`src/rtl/sram_port_arbiter.sv`:
```
// Two-port arbiter in front of a single-port synchronous SRAM.
// Port 0 has priority; port 1 is forced through after MAX_WAIT consecutive denied cycles.
module sram_port_arbiter #(
  parameter int ADDR_W   = 10,
  parameter int DATA_W   = 8,
  parameter int MAX_WAIT = 4
) (
  input  logic              clk,
  input  logic              rst,
  input  logic              req0,
  input  logic              req1,
  input  logic              we0,
  input  logic              we1,
  input  logic [ADDR_W-1:0] addr0,
  input  logic [ADDR_W-1:0] addr1,
  input  logic [DATA_W-1:0] wdata0,
  input  logic [DATA_W-1:0] wdata1,
  output logic              gnt0,
  output logic              gnt1,
  output logic              rvalid0,
  output logic              rvalid1,
  output logic [DATA_W-1:0] rdata0,
  output logic [DATA_W-1:0] rdata1,
  output logic              sram_ce,
  output logic              sram_we,
  output logic [ADDR_W-1:0] sram_addr,
  output logic [DATA_W-1:0] sram_din,
  input  logic [DATA_W-1:0] sram_dout,
  output logic [15:0]       conflict_cnt
);

  typedef struct packed {
    logic valid;
    logic owner;   // 0 = port 0, 1 = port 1
  } rd_tag_t;

  logic [3:0]        r_wait_cnt;
  logic [15:0]       r_conflict_cnt;
  logic              r_sram_ce;
  logic              r_sram_we;
  logic [ADDR_W-1:0] r_sram_addr;
  logic [DATA_W-1:0] r_sram_din;
  rd_tag_t           r_tag1;
  rd_tag_t           r_tag2;
  logic              r_rvalid0;
  logic              r_rvalid1;
  logic [DATA_W-1:0] r_rdata0;
  logic [DATA_W-1:0] r_rdata1;

  logic              w_force1;
  logic              w_gnt0;
  logic              w_gnt1;
  logic              w_acc;
  logic              w_we_sel;
  logic [ADDR_W-1:0] w_addr_sel;
  logic [DATA_W-1:0] w_din_sel;

  // NOTE: every always_comb output gets a default first so no path can infer a latch.
  always_comb begin
    w_force1   = 1'b0;
    w_gnt0     = 1'b0;
    w_gnt1     = 1'b0;
    w_we_sel   = we0;
    w_addr_sel = addr0;
    w_din_sel  = wdata0;
    if (!rst) begin
      w_force1 = req1 && (r_wait_cnt >= 4'(MAX_WAIT));
      w_gnt0   = req0 && !w_force1;
      w_gnt1   = req1 && (!req0 || w_force1);
    end
    if (w_gnt1) begin
      w_we_sel   = we1;
      w_addr_sel = addr1;
      w_din_sel  = wdata1;
    end
  end

  // Grants already imply req, so either grant is an accept.
  assign w_acc = w_gnt0 || w_gnt1;

  // NOTE: sequential state uses non-blocking assignments so every register samples pre-edge values.
  always_ff @(posedge clk) begin
    if (rst) begin
      r_wait_cnt     <= '0;
      r_conflict_cnt <= '0;
      r_sram_ce      <= 1'b0;
      r_sram_we      <= 1'b0;
      r_sram_addr    <= '0;
      r_sram_din     <= '0;
      r_tag1         <= '0;
      r_tag2         <= '0;
      r_rvalid0      <= 1'b0;
      r_rvalid1      <= 1'b0;
      r_rdata0       <= '0;
      r_rdata1       <= '0;
    end else begin
      if (req1 && !w_gnt1) begin
        if (r_wait_cnt != 4'hF) r_wait_cnt <= r_wait_cnt + 4'd1;
      end else begin
        r_wait_cnt <= '0;
      end

      if (req0 && req1 && (r_conflict_cnt != 16'hFFFF))
        r_conflict_cnt <= r_conflict_cnt + 16'd1;

      r_sram_ce <= w_acc;
      r_sram_we <= w_acc && w_we_sel;
      if (w_acc) begin
        r_sram_addr <= w_addr_sel;
        r_sram_din  <= w_din_sel;
      end

      // Tag follows the access: SRAM samples in N+1, data appears in N+2, return in N+3.
      r_tag1.valid <= w_acc && !w_we_sel;
      r_tag1.owner <= w_gnt1;
      r_tag2       <= r_tag1;

      r_rvalid0 <= r_tag2.valid && !r_tag2.owner;
      r_rvalid1 <= r_tag2.valid &&  r_tag2.owner;
      if (r_tag2.valid && !r_tag2.owner) r_rdata0 <= sram_dout;
      if (r_tag2.valid &&  r_tag2.owner) r_rdata1 <= sram_dout;
    end
  end

  assign gnt0         = w_gnt0;
  assign gnt1         = w_gnt1;
  assign sram_ce      = r_sram_ce;
  assign sram_we      = r_sram_we;
  assign sram_addr    = r_sram_addr;
  assign sram_din     = r_sram_din;
  assign rvalid0      = r_rvalid0;
  assign rvalid1      = r_rvalid1;
  assign rdata0       = r_rdata0;
  assign rdata1       = r_rdata1;
  assign conflict_cnt = r_conflict_cnt;

endmodule

```
`config.mk`:
```
export PLATFORM = ihp-sg13g2
export DESIGN_NAME = sram_port_arbiter
export DESIGN_NICKNAME = d
export VERILOG_FILES = /design/src/rtl/sram_port_arbiter.sv
export SDC_FILE = /design/constraint.sdc
export NUM_CORES = 1
export LEC_CHECK = 0
export BUFFER_PORTS_ARGS = -buffer_cell sg13g2_buf_2
export CAP_MARGIN = 25
export CORE_UTILIZATION = 46
export CTS_CLUSTER_DIAMETER = 60
export DETAILED_ROUTE_END_ITERATION = 6
export PLACE_DENSITY = 0.78
export SLEW_MARGIN = 10
export SYNTH_ARGS = -nofsm -noshare
export SYNTH_HDL_FRONTEND = slang
export SYNTH_SLANG_ARGS = --single-unit
```
`constraint.sdc`:
```
create_clock -name clk -period 0.9 [get_ports clk]
set_input_delay 0.09 -clock clk [delete_from_list [all_inputs] [get_ports clk]]
set_output_delay 0.09 -clock clk [all_outputs]
set_load 0.005 [all_outputs]
```
==> results of run 1 <==
## worst min-delay path by stage
stage               slack, ns       from  cells after the start              end
floorplan                0.18   addr0[0]                      2     sram_addr[0]
global placement         0.25  r_tag1[1]                      1        r_tag2[1]
detailed placement       0.25  r_tag1[1]                      1        r_tag2[1]
CTS                     0.003  wdata0[0]                      3      sram_din[0]
global route            0.005   addr0[5]                      4     sram_addr[5]
finish                   0.03        rst                      3  conflict_cnt[0]
## layout make-up
type | count | area [µm²] | area share [%]
Clock inverter | 2 | 10.9 | 0.126
Tie cell | 63 | 457 | 5.31
Inverter | 20 | 111 | 1.28
Timing Repair Buffer | 223 | 2450 | 28.4
Multi-Input combinational cell | 198 | 2040 | 23.7
Clock buffer | 30 | 486 | 5.64
Sequential cell | 62 | 3060 | 35.5
## routing by layer
| metal | share of wire, % | up-vias | track usage (%) | routed length [µm] |
|---|---|---|---|---|
| Metal5 | 0.087 | - | 0 | 13 |
| Metal4 | 4.5 | 2 | 0.488 | 669 |
| Metal3 | 39 | 111 | 13.8 | 5780 |
| Metal2 | 57 | 1467 | 25.4 | 8520 |
| Metal1 | - | 1584 | - | - |
## state kept, by name, indices dropped and copies added (netlist names)
| signal | cells |
|---|---|
| sram_addr | 10 |
| conflict_cnt | 16 |
| sram_ce | 1 |
| r_tag2 | 2 |
| sram_din | 8 |
| rdata0 | 8 |
| sram_we | 1 |
| rvalid0 | 1 |
| r_wait_cnt | 4 |
| rvalid1 | 1 |
| rdata1 | 8 |
| r_tag1 | 2 |
## power breakdown
group / internal, µW / switching, µW
Combinational: 329 / 256
Sequential: 3840 / 34.5
Clock: 1500 / 837
## through the flow
stage               instances  utilization (%)  cell area, µm²  hold slack [ns]
floorplan                 358                -            5670            0.184
global placement          511             64.7            7000            0.247
detailed placement        511             64.7            7000            0.251
CTS                       587             76.2            8250          0.00257
global route              598             79.6            8610          0.00512
finish                    598             79.6            8610           0.0259
## worst min-delay path: stages
cell and delay, ns:
buf_2 0.07, buf_2 0.11, nor3_2 0.05
## cells by family after synthesis
group	synth area share (%)
muxes	4.88
AOI/OAI and AO/OA	11.5
and+or+nand+nor	19.6
other	0.279
xor gates and xnor gates	0.279
buffers and inverters	5.02
DFF	58.4
## what timing repair did
action,in CTS,in global routing
pin swaps,17,21
hold endpoints to repair,29,4
resized for setup,21,33
setup endpoints to repair,21,43
hold buffers,31,5
setup buffers,13,7
## cells in the final DEF (no fill, tap or decap), types with 14 or more instances in the layout
cell type,instances
mux2_1,14
dlygate4sd3_1,36
nand2_1,55
a21oi_1,27
inv_1,21
buf_1,67
buf_2,116
tiehi,62
dfrbpq_1,50
buf_8,28
==> impl_metrics.json, run 1 <==
{
  "crit_chain": "and4_2 > buf_2 > nand2_2 > buf_4 > nor3_2 > mux2_1",
  "routed_wl_um": 15000,
  "dr.pass1.iters": 4,
  "grt_usage_pct": 9.57,
  "cts.path.max_buffers": 2,
  "drive_gt1_share_pct": 32.3,
  "synthFlopType": "dfrbpq_1",
  "max_freq_ghz": 0.944,
  "via_per_inst": 5.29,
  "fin_setup_tns_ns": -2.46,
  "ant_nets": 0,
  "ys_seq_area_share_pct": 58.4,
  "path_max_fanout": 4,
  "relSlewSlack_pct": 91.3,
  "netlist_area_mm2": 0.00520,
  "power_uw": 6800,
  "maxCapViolations": 0,
  "final_hold_viol_count": 0,
  "critPathSlowestCell": "dfrbpq_2",
  "worstSetupPathDepth": 6,
  "synth-seq-cells": 62,
  "max_stage_delay_ns": 0.20,
  "grt_pass1_wl_um": 21200,
  "root_buffer": "buf_4",
  "nets": 635,
  "status": "finished, violations left",
  "fin_crit_sh_pct": 118,
  "drv_fanout": 1,
  "min_period_ns": 1.06,
  "power_density_mw_per_mm2": 789,
  "place_worst_setup_slack_ns": -0.187,
  "fin_worst_skew_ns": 0.00409,
  "r2r_end": "conflict_cnt[7]",
  "diodes": 0,
  "drt_iter0_drc": 238,
  "core_mm2": 0.0108,
  "crit_path_start": "conflict_cnt[0]",
  "worstSetupEndpoint": "conflict_cnt[7]",
  "worst-r2r-setup-slack_ns": -0.16,
  "critical_path.top_delay_family": "simple AND/OR/NAND/NOR gates",
  "yosysMostFrequentCell": "dfrbpq_1",
  "hp-class": "in2reg",
  "yosys_warnings": 1,
  "yosys-top-cells-area": "dfrbpq_1 58%, nand2_1 8.2%, a21oi_1 6.8%, mux2_1 4.9%, a22oi_1 2.5%",
  "io_buffers": 105,
  "cts_sinks": 62,
  "grt_pass1_vias": 3095,
  "rows": 27,
  "gr-total-overflow": 0,
  "synth_cell_types": 29,
  "critPathBufInv": 2,
  "cts_inserted_buffers": 17,
  "grt_max_degree": 17,
  "drc": 0,
  "drv_slew": 0,
  "clkLatencyLatePin_ns": 0.33,
  "start_util_pct": 48.0,
  "cp.arrival_ns": 1.27,
  "cp.required_ns": 1.11,
  "die_w_um": 141,
  "fp.dieH_um": 141,
  "setup_ws_ns": -0.159,
  "worst_pin_slew_ns": 0.218,
  "worstRegToRegCells": 6,
  "synth_top_area_share_pct": 58.4,
  "fillCellCount": 415,
  "rsz0062_at_grt": "true",
  "syn-mean-instance-area_um2": 17.5,
  "antenna_found_initial": 0,
  "cp-end-kind": "flop",
  "path_clk_slew_ns": 0.03,
  "violations": "max-fanout violations, negative setup slack",
  "synth_top_area_cell": "dfrbpq_1",
  "num_vias": 3164,
  "syn_inst": 297,
  "htreeDepth": 4,
  "hpwl_um": 9600,
  "synth_common_cells": "62 x dfrbpq_1, 59 x nand2_1, 39 x a21oi_1, 19 x inv_1",
  "cts_tree": "done",
  "io_pins": 106,
  "die_area_mm2": 0.0200,
  "worst-setup-path-type": "reg2reg",
  "startpoint_type": "flop",
  "n_tap_cell": 0,
  "vdd_drop_max_uv": 9410,
  "leakagePower_uw": 0.214,
  "place_congestion": 0.590,
  "setup_viol": 24,
  "avgRoutedWirePerCell_um": 25.0,
  "r2r_start": "conflict_cnt[0]",
  "areaGrowthSynthToFinish_pct": 65.6
}
No activity file was read; power rests on OpenSTA's default activity.
==> run 2: changes to the inputs <==
- CORE_UTILIZATION: 46 -> 51
- PLACE_DENSITY: 0.78 -> 0.82
- clock period: 0.9 -> 1.2 ns (I/O delays scaled with it)
==> run 2 against run 1 <==
The run ends with max-fanout violations unresolved. Final cell count fell by 12%. Clock skew is 0.00060 ns lower. Highest routed layer is now Metal4. Clock power down 32%. Worst setup slack improved by 0.19 ns. Largest power group unchanged. Critical endpoint is now conflict_cnt[12].
==> impl_metrics.json, run 2 (synthesis results as in run 1) <==
{
  "dr.pass1.iters": 4,
  "rsz0062_at_grt": "true",
  "routed_wl_um": 11900,
  "cts_sinks": 62,
  "ant_nets": 0,
  "status": "finished, violations left",
  "pwr-share-seq_pct": 60.3,
  "max_freq_ghz": 0.856,
  "leakagePower_uw": 0.201,
  "io_buffers": 105,
  "maxCapViolations": 0,
  "vdd_drop_max_uv": 5480,
  "place_congestion": 0.572,
  "regArea_mm2": 0.00304,
  "setup_viol": 0,
  "worst-setup-path-type": "reg2reg",
  "place_inst": 473,
  "drive_gt1_share_pct": 26.4,
  "worst_pin_slew_ns": 0.316,
  "htreeDepth": 4,
  "num_vias": 2775,
  "drc": 0,
  "worst-r2r-setup-slack_ns": 0.03,
  "nets": 577,
  "p_int_uw": 4060,
  "min_period_ns": 1.17,
  "rows": 26,
  "final_hold_viol_count": 0,
  "worstRegToRegCells": 4,
  "switching_share_pct": 15.6,
  "whs_endpoint": "r_tag1[1]",
  "instances_no_fill": 527,
  "violations": "max-fanout violations",
  "cts_tree": "done",
  "fillCellCount": 399,
  "final_common_cell": "buf_2",
  "grt_pass1_wl_um": 18300,
  "hold_depth": 3,
  "mostFrequentLayoutCells": "110 x buf_2, 62 x tiehi, 60 x dfrbpq_1",
  "n_tap_cell": 0,
  "final_util_pct": 77.0,
  "clock_power_share_pct": 32.8,
  "gr-total-overflow": 0,
  "r2r_start": "conflict_cnt[1]",
  "cts_inserted_buffers": 17,
  "cp.required_ns": 1.37,
  "holdWs_ns": 0.0233,
  "startpoint_type": "flop",
  "r2r_end": "conflict_cnt[12]",
  "cts.path.max_buffers": 2,
  "hpwl_um": 8520,
  "grt_max_degree": 17,
  "via_per_inst": 5.27,
  "antenna_found_initial": 0,
  "power_density_mw_per_mm2": 634,
  "grt_usage_pct": 9.03,
  "cp.arrival_ns": 1.34,
  "path_clk_slew_ns": 0.03,
  "path_max_fanout": 5,
  "drt_iter0_drc": 168,
  "fin_crit_sh_pct": 97.3,
  "drv_slew": 0,
  "start_util_pct": 52.8,
  "switchingPower_uw": 751,
  "cp-end-kind": "flop",
  "diodes": 0,
  "fp.dieH_um": 136,
  "fin_worst_skew_ns": 0.00349,
  "core_mm2": 0.00986,
  "io_pins": 106,
  "root_buffer": "buf_4",
  "multi_input_area_mm2": 0.00190,
  "clkLatencyLatePin_ns": 0.33,
  "areaGrowthSynthToFinish_pct": 46.0,
  "largest_reg_flops": 16,
  "hp-class": "in2reg",
  "die_w_um": 136,
  "avgRoutedWirePerCell_um": 22.7,
  "drv_fanout": 1,
  "combPwrFrac_pct": 6.9,
  "grt_pass1_vias": 2855,
  "hold_start": "we1",
  "relSlewSlack_pct": 87.4,
  "die_area_mm2": 0.0185
}
run 2: changes by cell type in the layout (fill, tap and decap cells not counted), moves of 7 or more:
cell	before	now
a21oi_1	27	38
a21oi_2	12	1
buf_1	67	25
buf_8	28	18
dfrbpq_1	50	60
dfrbpq_2	12	2
dlygate4sd3_1	36	27
nor3_1	2	9
nor3_2	7	0
run 2: worst max-delay path, cell delays in order (launching register included):
cell,delay (ns)
dfrbpq_1,0.22
and4_2,0.24
nand4_1,0.19
or4_1,0.21
a221oi_1,0.15
run 2: routing by layer:
| metal | GRT usage [%] | wire, µm |
|---|---|---|
| Metal4 | 0.0509 | 376 |
| Metal2 | 24.1 | 6520 |
| Metal3 | 13.2 | 5040 |
| Metal5 | 0 | 0 |
run 2: how the worst max path moves through the flow:
stage                         start               end  slack, ns  cells past startpoint
floorplan           conflict_cnt[1]  conflict_cnt[13]       0.21                      4
global placement    conflict_cnt[1]  conflict_cnt[12]       0.11                      4
detailed placement  conflict_cnt[1]  conflict_cnt[12]       0.06                      4
CTS                   r_wait_cnt[2]              gnt0       0.01                      5
global route        conflict_cnt[2]  conflict_cnt[12]     -0.006                      4
finish              conflict_cnt[1]  conflict_cnt[12]       0.03                      4
run 2: repair_timing:
| action | in CTS | in global routing |
|---|---|---|
| hold endpoints to repair | 31 | 0 |
| setup endpoints to repair | 2 | 9 |
| setup buffers | 2 | 6 |
| pin swaps | 2 | 2 |
| resized for setup | 5 | 6 |
| hold buffers | 27 | 0 |
run 2: power groups by stage:
stage                     registers (µW)  logic, µW  clock network (µW)
after detailed placement            2930        258                   0
final                               2900        335                1580
after CTS                           2900        317                1610
after floorplan                     2920        125                   0
after global placement              2930        251                   0
after global routing                2910        368                1700
run 2: area by class of cell:
cell class	count	area share (%)
tie	63	6.02
inverter	20	1.46
clock inverter	2	0.143
multi-input combinational	198	25.0
timing repair buffer	165	22.1
clock buffer	17	5.16
sequential	62	40.0
run 2: per-stage QoR:
| stage | setup TNS [ns] | total power [µW] | cell area (µm²) | setup slack [ns] |
|---|---|---|---|---|
| floorplan | 0 | 3050 | 5640 | 0.211 |
| global placement | 0 | 3180 | 6650 | 0.107 |
| detailed placement | 0 | 3190 | 6650 | 0.0617 |
| CTS | 0 | 4830 | 7530 | 0.0107 |
| global route | -0.00642 | 4980 | 7600 | -0.00642 |
| finish | 0 | 4820 | 7600 | 0.0324 |
==> run 3: changes to the inputs <==
- CORE_MARGIN: default -> 30
==> run 3 against run 2 <==
The run still ends with max-fanout violations unresolved. Utilization fell by 0.074 points. Combinational power rose by 3%. Register-to-register slack barely moved. Maximum frequency rose by 0.17%. Die area rose by 40%. Sequential share of layout area barely moved. Critical path depth rose by 3. Final cell count fell by 0.57%. Count of clock-buffer cells in the layout did not move. Wire length rose by 14%. Highest routed layer unchanged.
==> impl_metrics.json, run 3 (synthesis results as in run 1) <==
{
  "final_area_mm2": 0.00759,
  "leakagePower_uw": 0.203,
  "max_freq_ghz": 0.858,
  "cts_inserted_buffers": 17,
  "cp.arrival_ns": 1.37,
  "drv_fanout": 1,
  "grt_max_degree": 17,
  "hpwl_um": 9850,
  "ant_nets": 0,
  "fin_worst_skew_ns": 0.00416,
  "drv_slew": 0,
  "place_congestion": 0.573,
  "n_tap_cell": 0,
  "core_mm2": 0.00986,
  "maxCapViolations": 0,
  "largest_reg_flops": 16,
  "relSlewSlack_pct": 88.0,
  "power_density_mw_per_mm2": 635,
  "dr.pass1.iters": 4,
  "drive_gt1_share_pct": 26.9,
  "dpl_cell_area_mm2": 0.00667,
  "diodes": 0,
  "start_util_pct": 52.8,
  "root_buffer": "buf_4",
  "antenna_found_initial": 0,
  "nets": 574,
  "htreeDepth": 4,
  "startpoint_type": "flop",
  "cp.required_ns": 1.41,
  "via_per_inst": 5.40,
  "violations": "max-fanout violations",
  "num_vias": 2829,
  "routed_wl_um": 13600,
  "final_hold_viol_count": 0,
  "fin_crit_sh_pct": 97.1,
  "hp-class": "in2reg",
  "die_area_mm2": 0.0259,
  "grt_usage_pct": 6.99,
  "min_period_ns": 1.17,
  "final_common_cell": "buf_2",
  "io_buffers": 105,
  "grt_pass1_vias": 2847,
  "cp-end-kind": "flop",
  "gr-total-overflow": 0,
  "metal3_length_um": 6000,
  "metal2Wirelength_um": 7100,
  "areaGrowthSynthToFinish_pct": 45.9,
  "vdd_drop_max_uv": 8220,
  "power_uw": 4820,
  "mostFrequentLayoutCells": "112 x buf_2, 62 x tiehi, 60 x dfrbpq_1",
  "avgRoutedWirePerCell_um": 25.9,
  "grt_pass1_wl_um": 19900,
  "cts.path.max_buffers": 2,
  "fp.dieH_um": 161,
  "die_w_um": 161,
  "worst-setup-path-type": "reg2reg",
  "path_max_fanout": 6,
  "io_pins": 106,
  "clkLatencyLatePin_ns": 0.32,
  "worst_pin_slew_ns": 0.300,
  "cts_tree": "done",
  "status": "finished, violations left",
  "metal4WireLength_um": 444,
  "rows": 26,
  "path_clk_slew_ns": 0.03,
  "drt_iter0_drc": 129,
  "setup_viol": 0,
  "drc": 0,
  "cts_sinks": 62
}
==> run 3: cell count changes in the layout (fill, tap and decap cells not counted) <==
cell	before	now
buf_1	25	20
buf_2	110	112
a21oi_1	38	37
a21oi_2	1	2
buf_4	2	1
buf_8	18	19
nand2_1	58	59
nand2_2	1	0
==> run 3: final timing paths <==
path / startpoint / endpoint / slack, ns / depth (start not counted)
setup / recovery: r_wait_cnt[2] / sram_addr[7] / 0.03 / 7
setup reg to reg: r_wait_cnt[2] / sram_addr[7] / 0.03 / 7
hold reg to reg: r_tag1[0] / r_tag2[0] / 0.26 / 1
hold / removal: we1 / r_tag1[1] / 0.03 / 3
==> run 3: stage by stage <==
| stage | utilization [%] | worst slack, ns | hold WS, ns | setup TNS [ns] | std cells |
|---|---|---|---|---|---|
| finish | 77.0 | 0.0344 | 0.0322 | 0 | 524 |
| global route | 77.0 | -0.00642 | 0.0170 | -0.00642 | 524 |
| CTS | 76.3 | 0.00193 | 0.00297 | 0 | 519 |
| detailed placement | 67.6 | 0.0682 | 0.249 | 0 | 473 |
| global placement | 67.6 | 0.130 | 0.249 | 0 | 473 |
| floorplan | - | 0.211 | 0.214 | 0 | 358 |
==> run 3: cell type report <==
class                      count  area [µm²]
multi-input combinational    198        1900
inverter                      20         111
tie                           63         457
clock inverter                 2        10.9
clock buffer                  17         392
sequential                    62        3040
timing repair buffer         162        1670
fill                         394        2270
==> run 3: routing by layer <==
layer   vias up  global-route usage (%)  share of wire [%]
Metal5        -                       0                  0
Metal4        0                  0.0519                3.3
Metal3       78                    11.0                 44
Metal2     1300                    17.7                 52
Metal1     1451                       -                  -
==> run 3: timing repair <==
action / 4_1_cts / 5_1_grt
gates cloned: 0 / 0
setup endpoints to repair: 2 / 6
setup buffers: 0 / 5
resized for setup: 4 / 7
pin swaps: 0 / 2
hold buffers: 27 / 0
hold endpoints to repair: 31 / 0
==> run 3: critical path: stages, from the launching register on <==
cell           delay (ns)
dfrbpq_2             0.19
or2_1                0.14
a21oi_2              0.10
buf_8                0.10
buf_2                0.08
nand2_1              0.05
nand2_1              0.03
dlygate4sd3_1        0.36
==> run 3: report_power, final <==
part / switching, µW / internal, µW
sequential: 24.2 / 2880
clock: 568 / 1010
combinational: 163 / 182
total: 754 / 4070
